==> config.mk <==
export PLATFORM = ihp-sg13g2
export DESIGN_NAME = dsi_hs_lanes_ctrl
export DESIGN_NICKNAME = d
export VERILOG_FILES = /design/src/rtl/dsi_hs_lanes_ctrl.sv
export SDC_FILE = /design/constraint.sdc
export NUM_CORES = 1
export LEC_CHECK = 0
export ABC_CLOCK_PERIOD_IN_PS = 1000
export BUFFER_PORTS_ARGS = -buffer_cell sg13g2_buf_1
export CAP_MARGIN = 20
export CORE_UTILIZATION = 35
export CTS_CLUSTER_SIZE = 7
export DETAILED_ROUTE_END_ITERATION = 6
export GPL_TIMING_DRIVEN = 0
export PLACE_DENSITY_LB_ADDON = 0.08
export SLEW_MARGIN = 30
export SYNTH_ARGS = -nofsm -noshare
export SYNTH_HDL_FRONTEND = slang
export SYNTH_SLANG_ARGS = --single-unit
export TNS_END_PERCENT = 1
==> constraint.sdc <==
create_clock -name clk_sys -period 1 [get_ports clk_sys]
set_clock_uncertainty 0.15 [all_clocks]
set_input_delay 0.05 -clock clk_sys [delete_from_list [all_inputs] [get_ports clk_sys]]
set_output_delay 0.05 -clock clk_sys [all_outputs]
set_load 0.05 [all_outputs]
==> src/rtl/dsi_hs_lanes_ctrl.sv <==
// dsi_hs_lanes_ctrl: sequences one HS clock lane and LANES HS data lanes for
// one HS burst per packet. Starts the clock lane, waits a pre-delay, starts
// all data lanes together, streams packet beats (one byte per lane per
// cycle), finishes the data lanes, waits a post-delay and stops the clock lane.
module dsi_hs_lanes_ctrl #(
  parameter int LANES           = 2,
  parameter int CLK_PRE_CYCLES  = 4,
  parameter int CLK_POST_CYCLES = 3
) (
  input  logic               clk_sys,
  input  logic               rst_n,
  // upstream packet beats
  input  logic [8*LANES-1:0] tx_data,
  input  logic               tx_valid,
  input  logic               tx_last,
  output logic               tx_ready,
  output logic               busy,
  output logic               underrun_err,
  // clock lane
  output logic               clk_start_rqst,
  output logic               clk_fin_rqst,
  input  logic               clk_data_rqst,
  input  logic               clk_active,
  input  logic               clk_fin_ack,
  output logic [7:0]         clk_lane_data,
  // data lanes
  output logic               data_start_rqst,
  output logic               data_fin_rqst,
  input  logic [LANES-1:0]   data_rqst,
  input  logic [LANES-1:0]   data_active,
  output logic [8*LANES-1:0] lane_data
);

  typedef enum logic [2:0] {
    IDLE,
    CLK_START,
    CLK_PRE,
    DATA_START,
    STREAM,
    DATA_WAIT,
    CLK_POST,
    CLK_FIN
  } state_t;

  // Counter reload values; a delay of one cycle skips the counting state.
  localparam logic [7:0] PRE_LOAD  = 8'(CLK_PRE_CYCLES - 1);
  localparam logic [7:0] POST_LOAD = 8'(CLK_POST_CYCLES - 1);

  state_t     state_q, state_d;
  logic [7:0] cnt_q, cnt_d;
  logic       drq_q, drq_d;
  logic       clk_fin_q, clk_fin_d;

  logic       consume;
  logic       beat_ok;
  logic       unused_drq;

  // Lanes run in lock-step, so only lane 0 paces the stream; the other
  // request bits are intentionally ignored.
  assign unused_drq = ^data_rqst;

  // A consume cycle is a lane ACTIVE cycle: data_rqst high for the second
  // (or later) consecutive cycle. The first data_rqst cycle is SYNC.
  assign consume = (state_q == STREAM) && data_rqst[0] && drq_q;
  assign beat_ok = consume && tx_valid;

  // State, delay counter, delayed lane-0 request and finish pulse registers.
  always_ff @(posedge clk_sys or negedge rst_n) begin
    if (!rst_n) begin
      state_q   <= IDLE;
      cnt_q     <= '0;
      drq_q     <= 1'b0;
      clk_fin_q <= 1'b0;
    end else begin
      state_q   <= state_d;
      cnt_q     <= cnt_d;
      drq_q     <= drq_d;
      clk_fin_q <= clk_fin_d;
    end
  end

  // Next-state logic and the request pulses tied to state transitions.
  always_comb begin
    state_d        = state_q;
    cnt_d          = cnt_q;
    drq_d          = (state_q == STREAM) && data_rqst[0];
    clk_start_rqst = 1'b0;

    case (state_q)
      IDLE: begin
        if (tx_valid && !clk_active) begin
          clk_start_rqst = 1'b1;
          state_d        = CLK_START;
        end
      end

      CLK_START: begin
        if (clk_data_rqst) begin
          cnt_d   = PRE_LOAD;
          state_d = (PRE_LOAD == 8'd0) ? DATA_START : CLK_PRE;
        end
      end

      CLK_PRE: begin
        cnt_d = cnt_q - 8'd1;
        if (cnt_q <= 8'd1) begin
          state_d = DATA_START;
        end
      end

      DATA_START: begin
        state_d = STREAM;
      end

      STREAM: begin
        if (beat_ok && tx_last) begin
          state_d = DATA_WAIT;
        end
      end

      DATA_WAIT: begin
        // Wait for every lane to leave HS, not merely acknowledge finish.
        if (data_active == '0) begin
          cnt_d   = POST_LOAD;
          state_d = (POST_LOAD == 8'd0) ? CLK_FIN : CLK_POST;
        end
      end

      CLK_POST: begin
        cnt_d = cnt_q - 8'd1;
        if (cnt_q <= 8'd1) begin
          state_d = CLK_FIN;
        end
      end

      CLK_FIN: begin
        if (clk_fin_ack || !clk_active) begin
          state_d = IDLE;
        end
      end

      default: begin
        state_d = IDLE;
      end
    endcase

    // Clock-lane finish is a single pulse on entry to CLK_FIN, even if the
    // lane takes several cycles to acknowledge.
    clk_fin_d = (state_d == CLK_FIN) && (state_q != CLK_FIN);
  end

  // Datapath and status outputs.
  always_comb begin
    tx_ready        = beat_ok;
    lane_data       = beat_ok ? tx_data : '0;
    data_fin_rqst   = beat_ok && tx_last;
    underrun_err    = consume && !tx_valid;
    data_start_rqst = (state_q == DATA_START);
    clk_fin_rqst    = clk_fin_q;
    busy            = (state_q != IDLE);
    clk_lane_data   = 8'b0101_0101;
  end

endmodule

# Yosys cells after proc, flatten, opt, wreduce, memory -nomap -nowiden
# Cells that the tools add are included.
dict set report totals {
  input_bits 27
  word_cells 47
  regBits 13
}
dict set report classes {
  add_sub_neg 1
  muxes 14
  eq_ne 11
  reduce_logical 16
  n_lt_le_gt_ge 1
}
# op n
set op_table {}
lappend op_table {{3-bit one-hot mux with 8 select lines} 1}
lappend op_table {{8-bit one-hot mux with 3 select lines} 1}
lappend op_table {{3-bit 2-to-1 mux} 7}
lappend op_table {{16-bit 2-to-1 mux} 1}
lappend op_table {{8-bit 2-to-1 mux} 2}
lappend op_table {{3-bit equality test, second input constant} 5}
lappend op_table {{8-bit by 1-bit <= comparator with 1-bit output, second input constant} 1}
lappend op_table {{8-bit by 1-bit subtractor with 8-bit output, second input constant} 1}
lappend op_table {{1-bit logical AND} 7}
lappend op_table {{3-bit by 2-bit equality test with 1-bit output, second input constant} 2}
lappend op_table {{3-bit nonzero test} 2}
lappend op_table {{2-bit != test, second input constant} 2}
lappend op_table {{3-bit by 1-bit equality test with 1-bit output, second input constant} 1}
lappend op_table {{3-bit logical NOT} 1}
lappend op_table {{3-bit != test, second input constant} 1}
lappend op_table {{3-bit AND reduction} 1}
lappend op_table {{1-bit logical NOT} 2}
lappend op_table {{2-bit logical NOT} 1}
lappend op_table {{1-bit 2-to-1 mux} 2}
lappend op_table {{2-bit OR reduction} 1}
lappend op_table {{1-bit logical OR} 1}

# Longest topological paths before layout
# Gate-level depths: netlist of run 1.
dict set report depth {
  ltp_word 9
  mapped_depth 6
  ltp_nobuf 4
}

# Worst setup path after synthesis of run 1
# Ideal clock, no wire load.
dict set report synth_timing {
  path_type {reg-to-output}
  startpoint {register state_q[0]}
  endpoint {output data_fin_rqst}
  path_slack_ns -0.108
  t_arrival_ns 0.908
  stages_incl_launch_ff 7
  required_time_ns 0.800
  cell_sequence {dfrbpq_1 -> buf_16 -> nor2_2 -> and4_1 -> buf_8 -> buf_16 -> and2_1}
}
dict set report synth_via {
  elab_chain_len 5
}
# item line
set synth_lines {}
lappend synth_lines {{start: declaration} 49} ;# state_t state_q, state_d;
lappend synth_lines {{start signal: assignment} 75} ;# state_q <= state_d;
lappend synth_lines {{3-bit equality test} 64} ;# assign consume = (state_q == STREAM) && data_rqst[0] && drq_q;
lappend synth_lines {{1-bit logical AND (2 in series)} 64}
lappend synth_lines {{1-bit logical AND} 65} ;# assign beat_ok = consume && tx_valid;
lappend synth_lines {{via tx_ready} 16} ;# output logic tx_ready,
lappend synth_lines {{1-bit logical AND} 156} ;# data_fin_rqst = beat_ok && tx_last;
lappend synth_lines {{end: declaration} 28} ;# output logic data_fin_rqst,
# The timed path passes the listed nets, and every way through them passes these cells.

# Worst setup path after layout of run 1
dict set report layout_timing {
  startpoint {register state_q[1]}
  endpoint {output lane_data[13]}
}
dict set report layout_via {
  elab_chain_len 5
}
# item line
set layout_lines {}
lappend layout_lines {{3-bit equality test} 64}
lappend layout_lines {{1-bit logical AND (2 in series)} 64}
lappend layout_lines {{1-bit logical AND} 65}
lappend layout_lines {{16-bit 2-to-1 mux} 155} ;# lane_data = beat_ok ? tx_data : '0;
lappend layout_lines {{end: declaration} 31} ;# output logic [8*LANES-1:0] lane_data
# Every way passes these cells.

==> metrics.yaml, run 1 <==
timing:
  fin_hold_ws_ns: -0.0306
  fmax_mhz: 760
  finalHoldViolations: 1
  slew-limit-headroom_pct: 90.4
  setup_violations: 30
  finalWorstSetupSlack_ns: -0.316
  slew_viol_final: 0
  rsz0062_at_grt: "true"
  final.period_utilization_pct: 132
  worst_pin_slew_ns: 0.240
  drv_fanout: 0
  period_minus_slack_ns: 1.32
drt:
  drtIter0Drc: 55
  wl_um: 4590
  dr.pass1.iters: 4
  vias: 968
  wl_per_cell_um: 24.0
  antenna_left: 0
  vias_per_cell: 5.07
  drcViolationCount: 0
grt:
  antenna_found_initial: 0
  grt_overflow: 0
  grt_max_degree: 9
  grt_pass1_vias: 1011
  grt_pass1_wl_um: 6780
  grt_use_total_pct: 5.95
setup_path:
  cp.required_ns: 0.80
  cp-start-kind: "register"
  worstReg2RegEnd: "cnt_q[4]$_DFFE_PN0P_"
  path_class: "reg2out"
  reg2reg_from: "state_q[1]$_DFF_PN0_"
  setup.worst_path.end_class: "primary output"
  cp.arrival_ns: 1.12
  cp_max_fo: 8
  r2r_cells: 7
  rrSetupSlack_ns: -0.24
synthesis:
  ys_ff_latch: 13
  synthTopCellsByArea: "dfrbpq_1, and2_1, nand2_1"
  synth_area_mm2: 0.00167
  synth_top_area_share_pct: 38.1
  synthDistinctLibCells: 29
  yosysTopAreaCell: "dfrbpq_1"
  ys_seq_area_share_pct: 38.1
  ys_warn_count: 1
  synthCells: 118
  postSynthAreaPerCell_um2: 14.2
final_layout:
  drive_above_1_share_pct: 27.2
  synthToLayoutAreaGrowth_pct: 55.3
  antennaDiodeCount: 0
  nets: 219
  design_area_mm2: 0.00260
placed_design:
  dp_worst_setup_slack_ns: -0.669
  dpl_cell_area_mm2: 0.00214
  port-buffer-count: 48
  gp_congestion: 0.619
  dp_hpwl_um: 3500
pwr:
  ir_drop_uv: 4820
  power_mw: 2.21
  leakage_nw: 137
  power-per-cell-area_mw_per_mm2: 852
cts:
  htree_levels: 1
  cts_buffer_depth: 2
  cts.sinks: 13
  root_buffer: "buf_2"
  cts_tree: "built"
  hold_buffers: 2
  clock_latency_ns: 0.18
  clk_pin_slew_ns: 0.07
  cts_made_buffers: 3
hold_path:
  holdCritStartpoint: "data_rqst[0]"
  holdPathEnd: "drq_q$_DFF_PN0_"
  whs_path_depth: 3
  holdCritPathClass: "in2reg"
die:
  top_level_ports: 58
  initial_core_util_pct: 37.9
  die_x_um: 104
  rows: 17
  dieArea_mm2: 0.0108
  core_mm2: 0.00441
  die_h_um: 104
  taps: 0
run:
  max_cap_violations: 0
run_status:
  violations: "hold timing, setup timing"
  status: "finished with violations"
[per-layer routing]
layer	GRT usage, %	vias up	routed length (µm)
Metal4	0	0	133
Metal3	8.35	32	1710
Metal2	16.5	414	2750
Metal5	0	-	0
Metal1	-	522	-
[worst max-delay path, stage by stage, from the launching register on]
cell and delay, ns:
dfrbpq_2 0.21, buf_8 0.07, nor2_2 0.06, and4_2 0.19
buf_8 0.09, buf_16 0.07, buf_16 0.06, and2_2 0.11
buf_8 0.09
[how the worst max path moves through the flow]
stage,from,end,slack (ns),cells past startpoint
floorplan,state_q[0]$_DFF_PN0_,data_fin_rqst,-0.02,6
global placement,state_q[1]$_DFF_PN0_,data_fin_rqst,-0.19,6
detailed placement,state_q[1]$_DFF_PN0_,lane_data[12],-0.67,9
CTS,state_q[1]$_DFF_PN0_,lane_data[12],-0.35,8
global route,state_q[1]$_DFF_PN0_,lane_data[13],-0.40,8
finish,state_q[1]$_DFF_PN0_,lane_data[13],-0.32,8
[area by class of cell]
type                    instances  area [µm²]
plain buffers                   9         103
clock buffers                   3        27.2
clock inverters                 1        5.44
fillers                       243        1810
inverters                       7        39.9
multi-input cells              85         842
flip-flops and latches         13         642
tie cells                       8        58.1
repair buffers                 65         880
[flip-flops by register name, summed over array words and instances, names as in the netlist]
signal and count:
cnt_q 8, state_q 3, drq_q 1, clk_fin_rqst 1
[placed cells by master, fill, tap and decap left out, types with 2 or more instances in the layout]
cell / n
nor2_1: 9
buf_4: 3
buf_1: 45
nor3_1: 2
tielo: 4
or2_1: 3
and2_1: 10
buf_8: 20
a22oi_1: 3
dfrbpq_2: 3
xnor2_1: 3
nor2b_1: 2
tiehi: 4
inv_1: 7
buf_2: 5
nor2_2: 2
buf_16: 2
mux2_1: 2
dlygate4sd3_1: 2
nand2b_1: 4
and2_2: 10
nand2_1: 13
a21oi_1: 4
dfrbpq_1: 10
o21ai_1: 6
and4_2: 2
[cell usage after synthesis]
master    instances
a21o_1            1
a21oi_1           5
a22oi_1           3
and2_1           20
and4_1            3
buf_1             8
buf_16            2
buf_8             1
dfrbpq_1         13
inv_1             7
mux2_1            2
nand2_1          13
nand2_2           1
nand2b_1          4
nand3_1           1
nand3b_1          1
nand4_1           1
nor2_1           10
nor2_2            1
nor2b_1           2
nor2b_2           1
nor3_1            2
nor3_2            1
nor4_1            1
o21ai_1           6
or2_1             3
tiehi             1
tielo             1
xnor2_1           3
[stage by stage]
stage | instances | TNS, ns | hold WS (ns) | util [%]
floorplan | 124 | -0.209 | -0.00299 | -
global placement | 172 | -3.19 | 0.140 | 47.3
detailed placement | 179 | -10.72 | 0.143 | 48.5
CTS | 189 | -6.74 | -0.0345 | 58.4
global route | 191 | -9.14 | -0.0322 | 58.9
finish | 191 | -6.78 | -0.0306 | 58.9
[power by group]
group / switching [mW] / internal [mW]
Combinational: 0.541 / 0.435
Sequential: 0.0938 / 0.975
Clock: 0.107 / 0.0634
Total: 0.741 / 1.47
[what timing repair did]
action | in CTS | in global routing
gates cloned | 0 | 0
setup buffers | 6 | 2
gates resized for setup | 76 | 2
hold endpoints to repair | 3 | 1
endpoints found under the setup margin | 33 | 32
pin swaps | 8 | 1
[cells by family (layout without fill, tap and decap cells)]
group	count (synthesis)	count (layout)	synth area share [%]
AO/OA/AOI/OAI	15	15	8.67
buffers and inverters	18	85	12.6
flip-flops	13	13	38.1
AND/OR/NAND/NOR	65	65	35.0
multiplexers	2	2	2.17
XOR/XNOR	3	3	2.60
other	2	8	0.868
(Power assumes the default switching activity.)
==> run 2, diff against run 1 <==
--- a/config.mk
+++ b/config.mk
@@ -9,6 +9,7 @@
 export BUFFER_PORTS_ARGS = -buffer_cell sg13g2_buf_1
 export CAP_MARGIN = 20
 export CORE_UTILIZATION = 35
+export CTS_BUF_LIST = sg13g2_buf_8
 export CTS_CLUSTER_SIZE = 7
 export DETAILED_ROUTE_END_ITERATION = 6
 export GPL_TIMING_DRIVEN = 0
==> run 2 against run 1 <==
  * Total power is 8.4% higher
  * The flow finishes with violations (setup timing)
  * Clock power rose by 100%
  * Non-clock buffer count shrank 1
  * Register-to-register slack improved by 0.08 ns
  * Sequential cell count is the same
==> metrics.yaml, run 2 (synthesized netlist as in run 1, its figures left out) <==
setup_path:
  setup.worst_path.end_class: "primary output"
  path_common_cell: "buf_8"
  cp.arrival_ns: 1.05  # -0.07 ns
  reg2reg_from: "state_q[1]$_DFF_PN0_"
  startpoint: "state_q[1]$_DFF_PN0_"
  max_stage_delay_ns: 0.19  # -0.02 ns
  cp_max_fo: 8  # unchanged
  slowest_stage: "dfrbpq_2"
  cp.required_ns: 0.80  # about the same
  path_cells: "buf_8 -> nor2_2 -> and4_2 -> buf_8 -> buf_16 -> buf_16 -> and2_2 -> buf_8"
  path_buf_inv: 5  # unchanged
  cp-start-kind: "register"
  path_class: "reg2out"
  crit_family: "buffers and inverters"
final_layout:
  antennaDiodeCount: 0  # unchanged
  nets: 218  # -0.46%
  final_cell_mix: "buf_1, buf_8, nand2_1"
  synthToLayoutAreaGrowth_pct: 56.5
  top_regs: "cnt_q: 8 flops, state_q: 3 flops"
  area.sequential_um2: 642  # unchanged
  largest_reg_flops: 8  # unchanged
  top_register: "cnt_q"
  drive_above_1_share_pct: 26.8  # -0.38 points
  nFillCells: 238  # -2.1%
  layout_commonest_cell: "buf_1"
  design_area_mm2: 0.00262  # +0.77%
  multi_input_area_um2: 840  # -0.22%
drt:
  dr.pass1.iters: 4  # unchanged
  metal3_length_um: 1680  # -1.8%
  drcViolationCount: 0  # unchanged
  vias_per_cell: 5.08  # +0.32%
  drtIter0Drc: 62  # +13%
  wl_um: 4470  # -2.8%
  wl_metal2_um: 2660  # -3.2%
  wl_per_cell_um: 23.5  # -2.3%
  antenna_left: 0  # unchanged
  vias: 966  # -0.21%
  dr_wl_metal4_um: 126  # -5.3%
die:
  top_level_ports: 58  # unchanged
  core_mm2: 0.00441  # unchanged
  initial_core_util_pct: 37.9  # unchanged
  taps: 0  # unchanged
  rows: 17  # unchanged
  die_h_um: 104  # unchanged
  die_x_um: 104  # unchanged
  dieArea_mm2: 0.0108  # unchanged
grt:
  antenna_found_initial: 0  # unchanged
  grt_overflow: 0  # unchanged
  grt_pass1_wl_um: 6540  # -3.6%
  grt_pass1_vias: 983  # -2.8%
  grt_max_degree: 9  # unchanged
  grt_use_total_pct: 5.82  # -0.14 points
placed_design:
  gp_congestion: 0.619  # unchanged
  dpl_cell_area_mm2: 0.00214  # unchanged
  dp_worst_setup_slack_ns: -0.669  # unchanged
  port-buffer-count: 48  # unchanged
  dp_hpwl_um: 3500  # unchanged
timing:
  finalWorstSetupSlack_ns: -0.251  # +0.0651 ns
  period_minus_slack_ns: 1.25  # -0.0651 ns
  final.period_utilization_pct: 125  # -6.5 points
  worst_pin_slew_ns: 0.246  # +0.00538 ns
  fin_hold_ws_ns: 0.00357  # +0.0341 ns
  fmax_mhz: 800  # +5.2%
  finalHoldViolations: 0  # -1
  slew_viol_final: 0  # unchanged
  rsz0062_at_grt: "true"
  slew-limit-headroom_pct: 90.2  # -0.21 points
  setup_violations: 28  # -6.7%
  drv_fanout: 0  # unchanged
pwr:
  leakage_nw: 138  # +0.47%
  ir_drop_uv: 6680  # +39%
  power_mw: 2.40  # +8.4%
  power-per-cell-area_mw_per_mm2: 917  # +7.6%
cts:
  clock_latency_ns: 0.13  # -0.05 ns
  root_buffer: "buf_8"
  htree_levels: 1  # unchanged
  cts_made_buffers: 3  # unchanged
  cts_buffer_depth: 2  # unchanged
  cts_tree: "built"
  cts.sinks: 13  # unchanged
  clk_pin_slew_ns: 0.03  # -0.04 ns
run:
  max_cap_violations: 0  # unchanged
run_status:
  violations: "setup timing"
  status: "finished with violations"
hold_path:
  holdCritPathClass: "in2reg"
  holdCritStartpoint: "tx_last"
-- run 2: per-layer routing --
metal,up-vias,global-route usage (%),part of all wire [%]
Metal2,413,16.0,59
Metal4,0,0,2.8
Metal3,29,8.28,38
Metal5,-,0,0
Metal1,524,-,-
-- run 2: layout make-up --
type,count,area share (%)
Sequential cell,13,24.5
Clock buffer,3,2.70
Tie cell,8,2.22
Inverter,7,1.46
Timing Repair Buffer,64,32.8
Clock inverter,1,0.208
Multi-Input combinational cell,85,32.1
Buffer,9,3.95
-- run 2: path summary, 6_finish.rpt --
path                       depth (start not counted)                      to  slack (ns)
min in group asynchronous                          2    cnt_q[7]$_DFFE_PN0P_        0.12
min                                                3    state_q[0]$_DFF_PN0_       0.004
min reg2reg                                        2    cnt_q[2]$_DFFE_PN0P_        0.18
max reg2reg                                        7    cnt_q[4]$_DFFE_PN0P_       -0.16
max in group asynchronous                          2  clk_fin_rqst$_DFF_PN0_        0.44
max                                                8           lane_data[13]       -0.25
-- run 2: report_power, final --
part	switching (mW)	internal [mW]	total, mW
logic	0.533	0.443	0.976
registers	0.0942	0.984	1.08
clock network	0.122	0.224	0.346
-- run 2: timing repair --
action / in CTS / in global routing
gates resized for setup: 74 / 2
setup buffers: 6 / 3
pin swaps: 8 / 3
hold buffers: 0 / 0
setup endpoints to repair: 31 / 31
-- run 2: metrics by stage --
stage | TNS (ns) | util (%) | std cells
detailed placement | -10.72 | 48.5 | 179
global placement | -3.19 | 47.3 | 172
CTS | -4.82 | 58.7 | 187
floorplan | -0.209 | - | 124
finish | -4.85 | 59.4 | 190
global route | -6.62 | 59.4 | 190
-- run 2: worst register-to-register path, stage by stage, from the launching register on --
cell and delay, ns:
dfrbpq_2 0.19, buf_8 0.07, buf_2 0.10, nor2b_2 0.15, buf_8 0.11, nand2_2 0.06, or2_1 0.12, a22oi_1 0.09
